<file path="src/rtl/mdu_pkg.sv">
// Shared definitions for the MDU issue controller: state encoding,
// default latencies and the M-extension funct3 decode.
package mdu_pkg;
    typedef enum logic [1:0] {
        IDLE = 2'b00,
        RUN  = 2'b01,
        DONE = 2'b10
    } mdu_state_e;

    localparam int MUL_LAT_DEF = 4;
    localparam int DIV_LAT_DEF = 33;

    localparam logic [2:0] F3_MUL    = 3'b000;
    localparam logic [2:0] F3_MULH   = 3'b001;
    localparam logic [2:0] F3_MULHSU = 3'b010;
    localparam logic [2:0] F3_MULHU  = 3'b011;
    localparam logic [2:0] F3_DIV    = 3'b100;
    localparam logic [2:0] F3_DIVU   = 3'b101;
    localparam logic [2:0] F3_REM    = 3'b110;
    localparam logic [2:0] F3_REMU   = 3'b111;

    // DIV/DIVU/REM/REMU all have funct3[2] set; MUL* never do.
    function automatic logic f3_is_div(input logic [2:0] f3);
        return f3[2];
    endfunction
endpackage

</file>
<file path="src/rtl/mdu_issue_ctrl_if.sv">
// EXE/ID-side bundle of the MDU issue controller. The pipeline drives
// through the master modport; the controller sits on the slave modport.
interface mdu_issue_ctrl_if;
    logic       issue_valid_EXE;
    logic       op_is_div_EXE;
    logic       divisor_zero_EXE;
    logic       kill_EXE;
    logic [4:0] rd_EXE;
    logic [4:0] rs1_ID;
    logic [4:0] rs2_ID;
    logic       rs1use_ID;
    logic       rs2use_ID;
    logic       mdu_start;
    logic       mdu_abort;
    logic       stall_req;
    logic       result_valid;
    logic       pending_valid;
    logic [4:0] rd_pending;
    logic       raw_stall_ID;
    logic       fwd_mdu_ID;

    modport master (
        output issue_valid_EXE, op_is_div_EXE, divisor_zero_EXE, kill_EXE, rd_EXE,
               rs1_ID, rs2_ID, rs1use_ID, rs2use_ID,
        input  mdu_start, mdu_abort, stall_req, result_valid, pending_valid,
               rd_pending, raw_stall_ID, fwd_mdu_ID
    );

    modport slave (
        input  issue_valid_EXE, op_is_div_EXE, divisor_zero_EXE, kill_EXE, rd_EXE,
               rs1_ID, rs2_ID, rs1use_ID, rs2use_ID,
        output mdu_start, mdu_abort, stall_req, result_valid, pending_valid,
               rd_pending, raw_stall_ID, fwd_mdu_ID
    );
endinterface

</file>
<file path="src/rtl/mdu_lat_counter.sv">
// Loadable down-counter used to time the MDU latency. Stops at zero.
module mdu_lat_counter #(
    parameter int CNT_W = 6
) (
    input  logic             clk,
    input  logic             rst_n,
    input  logic             clr,
    input  logic             load,
    input  logic [CNT_W-1:0] load_val,
    input  logic             dec,
    output logic             zero
);
    logic [CNT_W-1:0] cnt;

    // Clear wins over load, load wins over decrement.
    always_ff @(posedge clk or negedge rst_n) begin
        if (!rst_n)                 cnt <= '0;
        else if (clr)               cnt <= '0;
        else if (load)              cnt <= load_val;
        else if (dec && cnt != '0)  cnt <= cnt - 1'b1;
    end

    assign zero = (cnt == '0);
endmodule

</file>
<file path="src/rtl/mdu_issue_ctrl.sv">
// Sequencing controller for the iterative MDU in EXE: starts the unit,
// times its latency, stalls the pipe while busy and tracks the pending
// destination register for ID-stage RAW stall / forward decisions.
module mdu_issue_ctrl
    import mdu_pkg::*;
#(
    parameter int MUL_LAT = MUL_LAT_DEF,
    parameter int DIV_LAT = DIV_LAT_DEF,
    parameter int CNT_W   = 6
) (
    input  logic               clk,
    input  logic               rst_n,
    mdu_issue_ctrl_if.slave    bus
);
    // Counter preload excludes the accept cycle and the DONE cycle.
    localparam logic [CNT_W-1:0] MUL_LD = CNT_W'(MUL_LAT - 2);
    localparam logic [CNT_W-1:0] DIV_LD = CNT_W'(DIV_LAT - 2);

    mdu_state_e state_q, state_d;
    logic       accept, kill_act, cnt_zero;
    logic       cnt_load, cnt_dec, cnt_clr;
    logic       pend_q;
    logic [4:0] rd_q;
    logic       match;

    // rst_n gates accept so the start/stall outputs drop during reset
    // even while an instruction is still presented in EXE.
    assign accept   = rst_n & (state_q == IDLE) & bus.issue_valid_EXE & ~bus.kill_EXE;
    assign kill_act = bus.kill_EXE & (state_q != IDLE);

    // State register.
    always_ff @(posedge clk or negedge rst_n) begin
        if (!rst_n) state_q <= IDLE;
        else        state_q <= state_d;
    end

    // Next state and counter control; a kill overrides every transition.
    always_comb begin
        state_d  = state_q;
        cnt_load = 1'b0;
        cnt_dec  = 1'b0;
        cnt_clr  = 1'b0;
        case (state_q)
            IDLE: if (accept) begin
                if (bus.op_is_div_EXE && bus.divisor_zero_EXE) begin
                    state_d = DONE;
                end else begin
                    state_d  = RUN;
                    cnt_load = 1'b1;
                end
            end
            RUN:  if (cnt_zero) state_d = DONE;
                  else          cnt_dec = 1'b1;
            DONE: state_d = IDLE;
            default: state_d = IDLE;
        endcase
        if (kill_act) begin
            state_d  = IDLE;
            cnt_load = 1'b0;
            cnt_dec  = 1'b0;
            cnt_clr  = 1'b1;
        end
    end

    mdu_lat_counter #(.CNT_W(CNT_W)) u_cnt (
        .clk      (clk),
        .rst_n    (rst_n),
        .clr      (cnt_clr),
        .load     (cnt_load),
        .load_val (bus.op_is_div_EXE ? DIV_LD : MUL_LD),
        .dec      (cnt_dec),
        .zero     (cnt_zero)
    );

    // Pending-writeback scoreboard; x0 writes never become pending.
    always_ff @(posedge clk or negedge rst_n) begin
        if (!rst_n) begin
            pend_q <= 1'b0;
            rd_q   <= '0;
        end else if (kill_act) begin
            pend_q <= 1'b0;
        end else if (accept) begin
            pend_q <= (bus.rd_EXE != 5'd0);
            if (bus.rd_EXE != 5'd0) rd_q <= bus.rd_EXE;
        end else if (state_q == DONE) begin
            pend_q <= 1'b0;
        end
    end

    assign match = pend_q & ((bus.rs1use_ID & (bus.rs1_ID == rd_q)) |
                             (bus.rs2use_ID & (bus.rs2_ID == rd_q)));

    assign bus.mdu_start     = accept;
    assign bus.mdu_abort     = kill_act;
    assign bus.stall_req     = accept | (state_q == RUN);
    assign bus.result_valid  = (state_q == DONE) & ~bus.kill_EXE;
    assign bus.pending_valid = pend_q;
    assign bus.rd_pending    = rd_q;
    assign bus.raw_stall_ID  = match & (state_q != DONE);
    assign bus.fwd_mdu_ID    = match & (state_q == DONE);
endmodule

</file>
<file path="src/flat_wrapper.sv">
// flat-port wrapper written by rule: the top's interface ports become plain ports
module mdu_issue_ctrl_flat import mdu_pkg::*;
#(
    parameter int MUL_LAT = MUL_LAT_DEF,
    parameter int DIV_LAT = DIV_LAT_DEF,
    parameter int CNT_W   = 6
)
  (clk, rst_n, bus_issue_valid_EXE, bus_op_is_div_EXE, bus_divisor_zero_EXE, bus_kill_EXE, bus_rd_EXE, bus_rs1_ID, bus_rs2_ID, bus_rs1use_ID, bus_rs2use_ID, bus_mdu_start, bus_mdu_abort, bus_stall_req, bus_result_valid, bus_pending_valid, bus_rd_pending, bus_raw_stall_ID, bus_fwd_mdu_ID);
  mdu_issue_ctrl_if bus_i ();
  input  logic clk;
  input  logic rst_n;
  input wire logic [$bits(bus_i.issue_valid_EXE)-1:0] bus_issue_valid_EXE;
  input wire logic [$bits(bus_i.op_is_div_EXE)-1:0] bus_op_is_div_EXE;
  input wire logic [$bits(bus_i.divisor_zero_EXE)-1:0] bus_divisor_zero_EXE;
  input wire logic [$bits(bus_i.kill_EXE)-1:0] bus_kill_EXE;
  input wire logic [$bits(bus_i.rd_EXE)-1:0] bus_rd_EXE;
  input wire logic [$bits(bus_i.rs1_ID)-1:0] bus_rs1_ID;
  input wire logic [$bits(bus_i.rs2_ID)-1:0] bus_rs2_ID;
  input wire logic [$bits(bus_i.rs1use_ID)-1:0] bus_rs1use_ID;
  input wire logic [$bits(bus_i.rs2use_ID)-1:0] bus_rs2use_ID;
  output wire logic [$bits(bus_i.mdu_start)-1:0] bus_mdu_start;
  output wire logic [$bits(bus_i.mdu_abort)-1:0] bus_mdu_abort;
  output wire logic [$bits(bus_i.stall_req)-1:0] bus_stall_req;
  output wire logic [$bits(bus_i.result_valid)-1:0] bus_result_valid;
  output wire logic [$bits(bus_i.pending_valid)-1:0] bus_pending_valid;
  output wire logic [$bits(bus_i.rd_pending)-1:0] bus_rd_pending;
  output wire logic [$bits(bus_i.raw_stall_ID)-1:0] bus_raw_stall_ID;
  output wire logic [$bits(bus_i.fwd_mdu_ID)-1:0] bus_fwd_mdu_ID;
  assign bus_i.issue_valid_EXE = bus_issue_valid_EXE;
  assign bus_i.op_is_div_EXE = bus_op_is_div_EXE;
  assign bus_i.divisor_zero_EXE = bus_divisor_zero_EXE;
  assign bus_i.kill_EXE = bus_kill_EXE;
  assign bus_i.rd_EXE = bus_rd_EXE;
  assign bus_i.rs1_ID = bus_rs1_ID;
  assign bus_i.rs2_ID = bus_rs2_ID;
  assign bus_i.rs1use_ID = bus_rs1use_ID;
  assign bus_i.rs2use_ID = bus_rs2use_ID;
  assign bus_mdu_start = bus_i.mdu_start;
  assign bus_mdu_abort = bus_i.mdu_abort;
  assign bus_stall_req = bus_i.stall_req;
  assign bus_result_valid = bus_i.result_valid;
  assign bus_pending_valid = bus_i.pending_valid;
  assign bus_rd_pending = bus_i.rd_pending;
  assign bus_raw_stall_ID = bus_i.raw_stall_ID;
  assign bus_fwd_mdu_ID = bus_i.fwd_mdu_ID;
  mdu_issue_ctrl #(.MUL_LAT(MUL_LAT), .DIV_LAT(DIV_LAT), .CNT_W(CNT_W)) u_core (.clk(clk), .rst_n(rst_n), .bus(bus_i));
endmodule
</file>
<file path="config.mk">
export PLATFORM = ihp-sg13g2
export DESIGN_NAME = mdu_issue_ctrl_flat
export DESIGN_NICKNAME = d
export VERILOG_FILES = /design/src/rtl/mdu_pkg.sv /design/src/rtl/mdu_issue_ctrl_if.sv /design/src/rtl/mdu_lat_counter.sv /design/src/rtl/mdu_issue_ctrl.sv /design/src/flat_wrapper.sv
export SDC_FILE = /design/constraint.sdc
export NUM_CORES = 1
export LEC_CHECK = 0
export ABC_AREA = 1
export BUFFER_PORTS_ARGS = -buffer_cell sg13g2_buf_2
export CAP_MARGIN = 40
export CORE_AREA = 20 20 83 86
export CTS_BUF_LIST = sg13g2_buf_4 sg13g2_buf_8
export DETAILED_ROUTE_END_ITERATION = 10
export DIE_AREA = 0 0 103 106
export PLACE_DENSITY_LB_ADDON = 0.25
export SYNTH_ARGS = -nofsm -noshare
export SYNTH_HDL_FRONTEND = slang
export SYNTH_HIERARCHICAL = 1
export SYNTH_SLANG_ARGS = --single-unit
export TNS_END_PERCENT = 20
</file>
<file path="constraint.sdc">
create_clock -name clk -period 1.6 [get_ports clk]
set_clock_uncertainty 0.1 [all_clocks]
set_input_delay 0.08 -clock clk [delete_from_list [all_inputs] [get_ports clk]]
set_output_delay 0.08 -clock clk [all_outputs]
set_load 0.02 [all_outputs]
</file>
# ---- Word-level counts from Yosys, hierarchy flattened
# Index checks and enable logic that the tools add are counted.
dict set report op_classes {
  eq_ne 7
  bitwise_logic 14
  mux 20
  n_reduce_logical 11
  add_sub_neg 1
}
# operator n
set op_table {}
lappend op_table {{two-way mux 6 bit} 3}
lappend op_table {{two-way mux 1 bit} 11}
lappend op_table {{bitwise AND 1 bit} 10}
lappend op_table {{equality test 5 bit} 2}
lappend op_table {{two-way mux 2 bit} 4}
lappend op_table {{zero test 6 bit} 1}
lappend op_table {{inequality test 3 x 2 -> 1 bit, second input constant} 2}
lappend op_table {{nonzero test 3 bit} 2}
lappend op_table {{nonzero test 6 bit} 1}
lappend op_table {{subtractor 6 x 1 -> 6 bit, second input constant} 1}
lappend op_table {{two-way mux 5 bit} 1}
lappend op_table {{nonzero test 5 bit} 1}
lappend op_table {{case mux 2 bit (2 select lines)} 1}
lappend op_table {{AND reduction 3 bit} 1}
lappend op_table {{equality test 2 x 1 -> 1 bit, second input constant} 1}
lappend op_table {{equality test 2 bit, second input constant} 1}
lappend op_table {{logical AND 1 bit} 2}
lappend op_table {{zero test 2 bit} 1}
lappend op_table {{inequality test 2 bit, second input constant} 1}
lappend op_table {{NOT 1 bit} 2}
lappend op_table {{OR 1 bit} 2}
lappend op_table {{AND reduction 2 bit} 1}
lappend op_table {{nonzero test 2 bit} 1}
dict set report totals {
  in_bits 23
  out_inout_bits 12
  reg_bits 14
  wordCells 57
}

# ---- Logic depth before layout (Yosys ltp)
# Gate-level depths: netlist of run 1.
dict set report logic_depth {
  word_depth 9
  depth_mapped 11
  mapped_depth_nobuf 11
}

# ---- Modules after synthesis
# The synthesis of run 1 kept the hierarchy.
# module seq_area_each_um2 cells_per_inst n_inst area_each_um2
set by_module_without_submodules {}
lappend by_module_without_submodules {mdu_issue_ctrl 391.9 97 1 1088.6}
lappend by_module_without_submodules {mdu_lat_counter 293.9 64 1 754.8}

# ---- Worst setup path before layout of run 1
# OpenSTA, ideal clock, no wires.
dict set report synth_timing {
  path_kind {flip-flop to flip-flop}
  startpoint {register u_core.state_q[0]}
  endpoint {register u_core.u_cnt.cnt[1]}
  n_path_buf 1
  required_ps 1369
  period_less_slack_ps 1153
  path_stages_with_launch 11
  setup_ps 131
  arrival_ps 922
  setup_slack_ps 447
  path_cell_list {dfrbpq_1 > nor2_2 > inv_1 > nor2_2 > inv_1 > nor2_1 > buf_2 > a21oi_1 > a221oi_1 > nand2_1 > o21ai_1}
}
dict set report synth_via {
  elab_chain_cells 9
  word_cells_on_any_way 17
  cone_classes {1 x eq/ne; 8 x mux; 4 x bitwise; 4 x reduce/logical}
}
# element line
set synth_lines {}
lappend synth_lines {{start: declaration} mdu_issue_ctrl.sv:19} ;# mdu_state_e state_q, state_d;
lappend synth_lines {{start signal: assignment} mdu_issue_ctrl.sv:34} ;# else state_q <= state_d;
lappend synth_lines {{zero test 2 bit (*)} mdu_issue_ctrl.sv:28} ;# assign accept = rst_n & (state_q == IDLE) & bus.issue_valid_EXE & ~bus.kill_EXE;
lappend synth_lines {{bitwise AND 1 bit (*) (3 in a row)} mdu_issue_ctrl.sv:28}
lappend synth_lines {{named net bus_mdu_start} flat_wrapper.sv:21} ;# output wire logic [$bits(bus_i.mdu_start)-1:0] bus_mdu_start;
lappend synth_lines {{two-way mux 1 bit (*)} mdu_issue_ctrl.sv:44} ;# IDLE: if (accept) begin
lappend synth_lines {{two-way mux 1 bit (*)} mdu_issue_ctrl.sv:43} ;# case (state_q)
lappend synth_lines {{two-way mux 1 bit (*)} mdu_issue_ctrl.sv:57} ;# if (kill_act) begin
lappend synth_lines {{named net u_core.cnt_load} mdu_issue_ctrl.sv:21} ;# logic cnt_load, cnt_dec, cnt_clr;
lappend synth_lines {{two-way mux 6 bit} mdu_lat_counter.sv:19} ;# else if (load) cnt <= load_val;
lappend synth_lines {{two-way mux 6 bit} mdu_lat_counter.sv:18} ;# else if (clr) cnt <= '0;
lappend synth_lines {{end signal: assignment} mdu_lat_counter.sv:19}
lappend synth_lines {{end signal: assignment} mdu_lat_counter.sv:20} ;# else if (dec && cnt != '0) cnt <= cnt - 1'b1;
lappend synth_lines {{end: declaration} mdu_lat_counter.sv:13} ;# logic [CNT_W-1:0] cnt;
# The timed path passes the listed nets; every way through them passes the cells marked *.
# A chain may end at the register's enable or synchronous reset.

# ---- Worst setup path after layout of run 1
dict set report layout_timing {
  startpoint {register u_core.u_cnt.cnt[1]}
  endpoint {register u_core.u_cnt.cnt[4]}
}
dict set report layout_via {
  elab_chain_cells 6
  word_cells_on_any_way 11
  cone_classes {1 x add/sub; 6 x mux; 4 x reduce/logical}
}
# element line
set layout_lines {}
lappend layout_lines {{zero test 6 bit} mdu_lat_counter.sv:23} ;# assign zero = (cnt == '0);
lappend layout_lines {{named net u_core.cnt_zero} mdu_issue_ctrl.sv:20} ;# logic accept, kill_act, cnt_zero;
lappend layout_lines {{two-way mux 1 bit} mdu_issue_ctrl.sv:52} ;# RUN: if (cnt_zero) state_d = DONE;
lappend layout_lines {{two-way mux 1 bit} mdu_issue_ctrl.sv:43}
lappend layout_lines {{two-way mux 1 bit} mdu_issue_ctrl.sv:57}
lappend layout_lines {{named net u_core.cnt_dec} mdu_issue_ctrl.sv:21}
lappend layout_lines {{logical AND 1 bit} mdu_lat_counter.sv:20}
lappend layout_lines {{nonzero test 3 bit (no line)} -}
# The timed path passes the listed nets, and every way through them passes these cells. The select of a mux whose other input is x is not followed.

==> impl_metrics.py, run 1 <==
metrics = {
    "clock_network": {
        "h-tree-depth": 1,
        "numCtsBuffers": 3,
        "cts_tree": "built",
        "clk_path_buf_depth": 2,
        "root_buffer": "buf_4",
        "clock_sinks": 14,
        "clkTransAtPathRegs_ns": 0.05,
        "clk_latency_ns": 0.17,
        "cts_resized": 0,
    },
    "drt": {
        "dr.pass1.iters": 4,
        "routed_wl_um": 3880,
        "drc": 0,
        "vias_per_cell": 5.37,
        "drt_iter0_markers": 56,
        "ant_nets": 0,
        "via_count": 1090,
        "wl_per_cell_um": 19.1,
    },
    "place": {
        "port-buffer-count": 34,
        "place_area_um2": 2160,
        "post-place-ws_ns": 0.247,
        "dp_hpwl_um": 3360,
        "gp_congestion": 0.520,
        "dp.cells": 198,
    },
    "logic_synthesis": {
        "synth_flop_cell": "dfrbpq_1",
        "ys_types": 20,
        "synth_area_leaders": "dfrbpq_1 37%, nand2_1 17%, inv_1 9.7%",
        "syn-num-nets": 184,
        "seq_area_frac_synth": 0.372,
        "synth_cells": 161,
        "yosys_warnings": 5,
        "yosys_register_bits": 14,
        "synthTopCellsByCount": "44 x nand2_1, 33 x inv_1, 14 x dfrbpq_1, 13 x nand3_1, 13 x nor2_1",
        "yosysMostFrequentCell": "nand2_1",
        "synth_top_area_share": 0.372,
        "synthesis.area_um2": 1840,
        "synth_area_per_cell_um2": 11.4,
        "synth_top_area_cell": "dfrbpq_1",
    },
    "floorplanning": {
        "dieArea_um2": 10900,
        "die_h_um": 106,
        "rows": 16,
        "core_um2": 3770,
        "start_util": 0.488,
        "die_w_um": 103,
        "tap_cells": 0,
        "ioPinCount": 35,
    },
    "worst_setup_path": {
        "required_ns": 1.56,
        "reg2reg_from": "u_core/u_cnt/cnt[1]$_DFFE_PN0P_",
        "rr_endpoint": "u_core/u_cnt/cnt[4]$_DFFE_PN0P_",
        "worstPathMaxFanout": 6,
        "worstSetupStartpointType": "flip-flop",
        "ff2ff_path_depth": 12,
        "r2r_slack_ns": 0.25,
        "crit_path_end_kind": "flip-flop",
        "critPathKind": "reg -> reg",
        "arrival_ns": 1.31,
    },
    "cells_and_area": {
        "fin_util": 0.594,
        "diodes": 0,
        "nets": 228,
        "area_delta_synth_final_pct": 21.6,
        "multi_input_area_um2": 918,
        "fin_cells": 203,
        "final_area_um2": 2240,
        "regArea_um2": 686,
        "drive_gt1_frac": 0.227,
        "fillerInstances": 215,
    },
    "power_and_ir_drop": {
        "leakagePower_nw": 108,
        "pwr_density_cell_nw_per_um2": 555,
        "p_total_mw": 1.24,
        "vdd_drop_max_mv": 6.66,
    },
    "timing": {
        "tightest_slew_ns": 0.221,
        "setup_tns_ns": 0,
        "maxSlewViolCount": 0,
        "max_freq_ghz": 0.741,
        "drv_fanout": 0,
        "fin_crit_ns": 1.35,
        "rsz0062_at_grt": "false",
        "final-setup-viol-count": 0,
        "hold_violations": 0,
        "hold_slack_ns": 0.00615,
        "setup_ws_ns": 0.251,
        "relSlewSlack": 0.912,
        "period_share": 0.843,
    },
    "global_route": {
        "grt_max_degree": 9,
        "antenna_found_initial": 0,
        "grtUsageTotal": 0.0497,
        "grt_pass1_wl_um": 6010,
        "grt_overflow": 0,
        "grt_pass1_vias": 1029,
    },
    "hold_path": {
        "holdPathEnd": "u_core/bus.rd_pending[0]$_DFFE_PN0P_",
        "hold_depth": 3,
        "min_path_type": "in -> reg",
        "hold_start": "bus_rd_EXE[0]",
    },
    "job": {
        "drv_cap": 0,
    },
    "run_status": {
        "outcome": "finished clean",
    },
}
[flip-flops by register name, indices dropped and copies added, names as in the netlist]
| register | count |
|---|---|
| u_core/bus.rd_pending | 5 |
| u_core/bus.pending_valid | 1 |
| u_core/state_q | 2 |
| u_core/u_cnt/cnt | 6 |
[critical path, stage by stage (launching register included)]
cell and delay [ns]:
dfrbpq_1 0.21, nor2_2 0.10, nand3_1 0.18, nor2_2 0.09
nand2_2 0.08, inv_1 0.04, nor2_1 0.05, nand2_2 0.04
nand2_2 0.08, buf_1 0.13, inv_4 0.04, nand2_1 0.05
nand2_1 0.04
[cell type report]
type,instances,area share
multi-input cells,108,0.410
flip-flops and latches,14,0.306
inverters,35,0.0899
clock buffers,3,0.0194
repair buffers,41,0.168
tie cells,2,0.00648
[what timing repair did]
action / CTS / global route
hold buffers: 2 / 0
setup buffers: 0 / 0
endpoints found under the hold margin: 2 / 0
[worst max-delay path by stage]
stage	from	to	slack (ns)	cells past startpoint
2_1_floorplan	u_core/state_q[0]$_DFFE_PN0P_	u_core/u_cnt/cnt[1]$_DFFE_PN0P_	0.45	10
3_3_place_gp	rst_n	u_core/u_cnt/cnt[2]$_DFFE_PN0P_	0.28	10
3_5_place_dp	rst_n	u_core/u_cnt/cnt[2]$_DFFE_PN0P_	0.25	10
4_1_cts	u_core/u_cnt/cnt[1]$_DFFE_PN0P_	u_core/u_cnt/cnt[5]$_DFFE_PN0P_	0.27	12
5_1_grt	bus_rd_EXE[4]	u_core/bus.rd_pending[2]$_DFFE_PN0P_	0.15	8
6_report	u_core/u_cnt/cnt[1]$_DFFE_PN0P_	u_core/u_cnt/cnt[4]$_DFFE_PN0P_	0.25	12
[where the power goes]
group | switching (mW) | total [mW] | internal [mW]
clock network | 0.0663 | 0.135 | 0.0691
registers | 0.0682 | 0.689 | 0.621
logic | 0.250 | 0.419 | 0.169
[per-layer routing]
| metal | routed length [um] | track usage | share of wire |
|---|---|---|---|
| Metal2 | 2290 | 0.144 | 0.59 |
| Metal4 | 60 | 0 | 0.015 |
| Metal5 | 0 | 0 | 0 |
| Metal3 | 1540 | 0.0668 | 0.40 |
[cell families (layout without fill, tap and decap cells)]
| family | Yosys count | in the layout | share of synthesized area |
|---|---|---|---|
| buffers and inverters | 37 | 79 | 0.122 |
| AND/OR/NAND/NOR | 86 | 86 | 0.378 |
| other | 2 | 2 | 0.00787 |
| XOR/XNOR | 3 | 3 | 0.0236 |
| AO/OA/AOI/OAI | 19 | 19 | 0.0965 |
| flip-flops | 14 | 14 | 0.372 |
[cells in the final DEF, fill, tap and decap left out]
cell type | Yosys | layout
dlygate4sd3_1 | 0 | 2
nand2_2 | 3 | 3
dfrbpq_1 | 14 | 14
nand4_1 | 2 | 2
and3_1 | 1 | 1
a21oi_1 | 8 | 8
nor2_2 | 4 | 4
nand2_1 | 44 | 44
xor2_1 | 3 | 3
tiehi | 1 | 1
a221oi_1 | 1 | 1
buf_2 | 1 | 34
tielo | 1 | 1
inv_1 | 33 | 33
nor2_1 | 13 | 13
buf_4 | 1 | 3
nor2b_1 | 3 | 3
nand3_1 | 13 | 13
o21ai_1 | 10 | 10
inv_4 | 2 | 2
buf_1 | 0 | 5
nand2b_1 | 3 | 3
Power figures use the tool's default switching activity.
==> inputs of run 2 (changes only) <==
==> constraint.sdc (replaced) <==
create_clock -name clk -period 1.4 [get_ports clk]
set_clock_uncertainty 0.1 [all_clocks]
set_input_delay 0.07 -clock clk [delete_from_list [all_inputs] [get_ports clk]]
set_output_delay 0.07 -clock clk [all_outputs]
set_load 0.02 [all_outputs]
==> impl_metrics.py, run 2 (synthesized netlist as in run 1, its figures left out) <==
metrics = {
    "place": {
        "post-place-ws_ns": 0.115,
        "dp_hpwl_um": 3350,
        "port-buffer-count": 34,
        "gp_congestion": 0.518,
        "dp.cells": 199,
    },
    "drt": {
        "ant_nets": 0,
        "drc": 0,
        "dr.pass1.iters": 4,
        "vias_per_cell": 5.31,
        "routed_wl_um": 3970,
        "wl_per_cell_um": 19.2,
        "wl_metal2_um": 2280,
        "metal4_wirelength_um": 121,
        "wl_metal3_um": 1560,
        "via_count": 1099,
        "drt_iter0_markers": 39,
    },
    "worst_setup_path": {
        "required_ns": 1.35,
        "critPathMaxStageDelay_ns": 0.21,
        "reg2reg_from": "u_core/u_cnt/cnt[0]$_DFFE_PN0P_",
        "critical_path_cell_count": 10,
        "rr_endpoint": "u_core/u_cnt/cnt[0]$_DFFE_PN0P_",
        "worstPathMaxFanout": 8,
        "r2r_slack_ns": 0.12,
        "slowest_stage": "dfrbpq_1",
        "arrival_ns": 1.23,
        "crit_path_end_kind": "flip-flop",
        "path_cells": "nor2_2, nand3_1, nor2_2, nand2_2, inv_1, nor2_1, nand2_2, nand2_2, buf_1, o21ai_1",
        "crit_family": "simple AND/OR/NAND/NOR gates",
        "path_buf_inv": 2,
        "ff2ff_path_depth": 10,
        "crit_path_frequent_cell": "nand2_2",
        "critPathKind": "reg -> reg",
        "worstSetupStartpointType": "flip-flop",
    },
    "timing": {
        "fin_crit_ns": 1.28,
        "tightest_slew_ns": 0.231,
        "maxSlewViolCount": 0,
        "setup_tns_ns": 0,
        "max_freq_ghz": 0.781,
        "hold_violations": 0,
        "drv_fanout": 0,
        "period_share": 0.914,
        "relSlewSlack": 0.908,
        "setup_ws_ns": 0.120,
        "final-setup-viol-count": 0,
    },
    "floorplanning": {
        "start_util": 0.488,
        "die_w_um": 103,
        "core_um2": 3770,
        "die_h_um": 106,
        "dieArea_um2": 10900,
        "rows": 16,
        "ioPinCount": 35,
        "tap_cells": 0,
    },
    "cells_and_area": {
        "nets": 232,
        "largest_register": "u_core/u_cnt/cnt",
        "largest_reg_flops": 6,
        "fillerInstances": 224,
        "fin_util": 0.607,
        "diodes": 0,
        "drive_gt1_frac": 0.227,
        "final_cell_mix": "44 x nand2_1, 34 x buf_2, 33 x inv_1",
        "area_delta_synth_final_pct": 24.3,
        "final_common_cell": "nand2_1",
        "fin_cells": 207,
    },
    "clock_network": {
        "clk_path_buf_depth": 2,
        "clk_latency_ns": 0.17,
        "cts_tree": "built",
        "clkTransAtPathRegs_ns": 0.04,
        "clock_sinks": 14,
        "root_buffer": "buf_4",
        "h-tree-depth": 1,
        "numCtsBuffers": 3,
    },
    "power_and_ir_drop": {
        "p_sw_uw": 434,
        "intPower_uw": 990,
        "pwr_density_cell_nw_per_um2": 622,
        "pwr-share-clk": 0.110,
        "swShare": 0.305,
        "vdd_drop_max_mv": 5.72,
        "p_seq_frac": 0.552,
        "leakagePower_nw": 102,
        "pwr-share-comb": 0.339,
    },
    "hold_path": {
        "hold_depth": 3,
        "hold_start": "bus_rd_EXE[2]",
        "min_path_type": "in -> reg",
        "holdPathEnd": "u_core/bus.rd_pending[2]$_DFFE_PN0P_",
    },
    "job": {
        "drv_cap": 0,
    },
    "run_status": {
        "outcome": "finished clean",
    },
    "global_route": {
        "antenna_found_initial": 0,
        "grt_overflow": 0,
        "grt_max_degree": 9,
        "grt_pass1_vias": 1090,
        "grtUsageTotal": 0.0524,
        "grt_pass1_wl_um": 6440,
    },
}
==> run 2: changes by cell type in the layout (fill, tap and decap cells not counted) <==
| cell | previous run | this run |
|---|---|---|
| dlygate4sd3_1 | 2 | 4 |
| buf_1 | 5 | 7 |
| nor2_2 | 4 | 5 |
| nor2_1 | 13 | 12 |
==> run 2: worst register-to-register path, delay by kind of cell, from the launching register on <==
kind	cells	stage delay [ns]
DFF	1	0.21
buffers and inverters	2	0.16
AOI/OAI and AO/OA	1	0.08
and+or+nand+nor	7	0.61
==> run 2: through the flow <==
stage	hold slack, ns	instance area, um^2	power (mW)
2_1_floorplan	0.0670	1840	1.10
3_3_place_gp	0.161	2170	1.24
3_5_place_dp	0.161	2170	1.26
4_1_cts	0.000356	2280	1.43
5_1_grt	0.0268	2290	1.52
6_report	0.0157	2290	1.42
==> run 2: worst max-delay path by stage <==
stage	from	end
after floorplan	u_core/state_q[0]$_DFFE_PN0P_	u_core/u_cnt/cnt[1]$_DFFE_PN0P_
after global placement	u_core/u_cnt/cnt[0]$_DFFE_PN0P_	u_core/u_cnt/cnt[0]$_DFFE_PN0P_
after detailed placement	u_core/u_cnt/cnt[0]$_DFFE_PN0P_	u_core/u_cnt/cnt[0]$_DFFE_PN0P_
after CTS	u_core/u_cnt/cnt[0]$_DFFE_PN0P_	u_core/u_cnt/cnt[0]$_DFFE_PN0P_
after global routing	u_core/u_cnt/cnt[0]$_DFFE_PN0P_	u_core/u_cnt/cnt[1]$_DFFE_PN0P_
final	u_core/u_cnt/cnt[0]$_DFFE_PN0P_	u_core/u_cnt/cnt[0]$_DFFE_PN0P_
==> run 2: routing by layer <==
metal / vias up / global-route usage / part of all wire
Metal4: 0 / 0 / 0.030
Metal3: 18 / 0.0734 / 0.39
Metal1: 592 / - / -
Metal5: - / 0 / 0
Metal2: 489 / 0.148 / 0.58
==> run 2: area by class of cell <==
| class | count | area, um^2 | share of cell area |
|---|---|---|---|
| clock buffer | 3 | 43.5 | 0.0190 |
| inverter | 35 | 201 | 0.0879 |
| multi-input combinational | 108 | 922 | 0.402 |
| sequential | 14 | 686 | 0.299 |
| tie | 2 | 14.5 | 0.00633 |
| timing repair buffer | 45 | 425 | 0.185 |
==> run 2: power groups by stage <==
stage	Clock (mW)	Sequential (mW)	Combinational, mW
2_1_floorplan	0	0.800	0.302
3_3_place_gp	0	0.790	0.445
3_5_place_dp	0	0.794	0.467
4_1_cts	0.163	0.787	0.475
5_1_grt	0.176	0.799	0.546
6_report	0.156	0.786	0.482
==> run 2: timing repair <==
item	CTS	global route
gates resized for setup	0	1
hold buffers	4	0
setup buffers	0	1
hold endpoints to repair	4	0
endpoints found under the setup margin	0	2
==> inputs of run 3 (changes only) <==
--- a/config.mk
+++ b/config.mk
@@ -8,10 +8,10 @@
 export ABC_AREA = 1
 export BUFFER_PORTS_ARGS = -buffer_cell sg13g2_buf_2
 export CAP_MARGIN = 40
-export CORE_AREA = 20 20 83 86
+export CORE_AREA = 22 22 85 88
 export CTS_BUF_LIST = sg13g2_buf_4 sg13g2_buf_8
 export DETAILED_ROUTE_END_ITERATION = 10
-export DIE_AREA = 0 0 103 106
+export DIE_AREA = 0 0 107 110
 export PLACE_DENSITY_LB_ADDON = 0.25
 export SYNTH_ARGS = -nofsm -noshare
 export SYNTH_HDL_FRONTEND = slang
==> impl_metrics.py, run 3 (synthesized netlist as in run 1, its figures left out) <==
metrics = {
    "job": {
        "drv_cap": 0,
    },
    "cells_and_area": {
        "largest_reg_flops": 6,
        "nets": 234,
        "multi_input_area_um2": 918,
        "fin_util": 0.573,
        "area_delta_synth_final_pct": 25.5,
        "final_common_cell": "nand2_1",
        "final_cell_mix": "44 x nand2_1, 35 x buf_2, 33 x inv_1",
        "diodes": 0,
        "regArea_um2": 686,
        "drive_gt1_frac": 0.225,
        "fillerInstances": 249,
        "largest_register": "u_core/u_cnt/cnt",
    },
    "power_and_ir_drop": {
        "pwr_density_cell_nw_per_um2": 616,
        "swShare": 0.303,
        "p_seq_frac": 0.548,
        "pwr-share-comb": 0.340,
        "pwr-share-clk": 0.112,
        "intPower_uw": 994,
        "vdd_drop_max_mv": 8.72,
        "p_sw_uw": 432,
        "leakagePower_nw": 117,
    },
    "drt": {
        "dr.pass1.iters": 4,
        "drt_iter0_markers": 47,
        "via_count": 1095,
        "ant_nets": 0,
        "drc": 0,
        "wl_per_cell_um": 18.8,
        "vias_per_cell": 5.24,
        "routed_wl_um": 3920,
    },
    "clock_network": {
        "clk_path_buf_depth": 2,
        "cts_tree": "built",
        "clkTransAtPathRegs_ns": 0.05,
        "numCtsBuffers": 3,
        "root_buffer": "buf_4",
        "clk_latency_ns": 0.18,
        "h-tree-depth": 1,
        "clock_sinks": 14,
    },
    "timing": {
        "hold_slack_ns": 0.0572,
        "rsz0062_at_grt": "false",
        "max_freq_ghz": 0.779,
        "hold_violations": 0,
        "final-setup-viol-count": 0,
        "setup_tns_ns": 0,
        "setup_ws_ns": 0.116,
        "maxSlewViolCount": 0,
        "tightest_slew_ns": 0.227,
        "relSlewSlack": 0.910,
        "drv_fanout": 0,
        "period_share": 0.917,
        "fin_crit_ns": 1.28,
    },
    "floorplanning": {
        "ioPinCount": 35,
        "start_util": 0.456,
        "core_um2": 4040,
        "die_h_um": 110,
        "dieArea_um2": 11800,
        "die_w_um": 107,
        "rows": 17,
        "tap_cells": 0,
    },
    "run_status": {
        "outcome": "finished clean",
    },
    "worst_setup_path": {
        "required_ns": 1.35,
        "ff2ff_path_depth": 10,
        "arrival_ns": 1.23,
        "crit_path_end_kind": "flip-flop",
        "worstSetupStartpointType": "flip-flop",
        "worstPathMaxFanout": 5,
        "critPathKind": "reg -> reg",
    },
    "global_route": {
        "grt_pass1_vias": 1066,
        "antenna_found_initial": 0,
        "grt_overflow": 0,
        "grtUsageTotal": 0.0486,
        "grt_max_degree": 9,
        "grt_pass1_wl_um": 6300,
    },
    "place": {
        "post-place-ws_ns": 0.121,
        "dp_hpwl_um": 3310,
        "port-buffer-count": 34,
        "gp_congestion": 0.495,
    },
    "hold_path": {
        "hold_depth": 4,
        "min_path_type": "in -> reg",
    },
}
==> run 3: changes by cell type in the layout (fill, tap and decap cells not counted) <==
| cell | before | now |
|---|---|---|
| buf_2 | 34 | 35 |
| dlygate4sd3_1 | 4 | 5 |
| nor2_1 | 12 | 13 |
| nor2_2 | 5 | 4 |
==> run 3: worst max-delay path: stages (launching register included) <==
cell,delay [ns]
dfrbpq_1,0.21
nor2_2,0.09
inv_1,0.07
nor2_2,0.08
inv_1,0.06
nor2_1,0.15
buf_1,0.16
nand2_1,0.07
a21oi_1,0.08
nand2_1,0.06
o21ai_1,0.04
==> run 3: final cells by class <==
type,instances,share of cell area
clock buffers,3,0.0188
inverters,35,0.0871
multi-input cells,108,0.397
flip-flops and latches,14,0.296
tie cells,2,0.00627
repair buffers,47,0.195
==> run 3: worst paths after layout <==
| kind | startpoint | slack [ns] | to |
|---|---|---|---|
| max in group asynchronous | rst_n | 0.72 | u_core/state_q[0]$_DFFE_PN0P_ |
| min | bus_kill_EXE | 0.06 | u_core/bus.pending_valid$_DFFE_PN0P_ |
| max reg2reg | u_core/state_q[0]$_DFFE_PN0P_ | 0.12 | u_core/u_cnt/cnt[0]$_DFFE_PN0P_ |
| max | u_core/state_q[0]$_DFFE_PN0P_ | 0.12 | u_core/u_cnt/cnt[0]$_DFFE_PN0P_ |
| min reg2reg | u_core/bus.pending_valid$_DFFE_PN0P_ | 0.21 | u_core/bus.pending_valid$_DFFE_PN0P_ |
| min in group asynchronous | rst_n | 0.19 | u_core/u_cnt/cnt[4]$_DFFE_PN0P_ |
==> run 3: stage by stage <==
stage,total power [mW],instances,cell area [um^2]
6_report,1.43,209,2310
4_1_cts,1.43,208,2300
3_3_place_gp,1.24,200,2180
3_5_place_dp,1.26,200,2180
2_1_floorplan,1.10,161,1840
5_1_grt,1.52,209,2310
==> run 3: routing by layer <==
layer	track usage	vias up	routed length (um)
Metal3	0.0672	28	1540
Metal2	0.132	473	2210
Metal4	0.00286	0	178
Metal5	0	-	0
Metal1	-	594	-
==> run 3: what timing repair did <==
action,4_1_cts,5_1_grt
endpoints found under the setup margin,0,2
setup buffers,0,1
hold buffers,5,0
endpoints found under the hold margin,5,0
resized for setup,0,1
==> run 3: power by group through the flow <==
stage                     logic [mW]  registers, mW  clock network, mW
after floorplan                0.302          0.800                  0
after global placement         0.450          0.788                  0
after detailed placement       0.467          0.790                  0
after CTS                      0.480          0.782              0.163
after global routing           0.546          0.795              0.176
final                          0.484          0.782              0.160
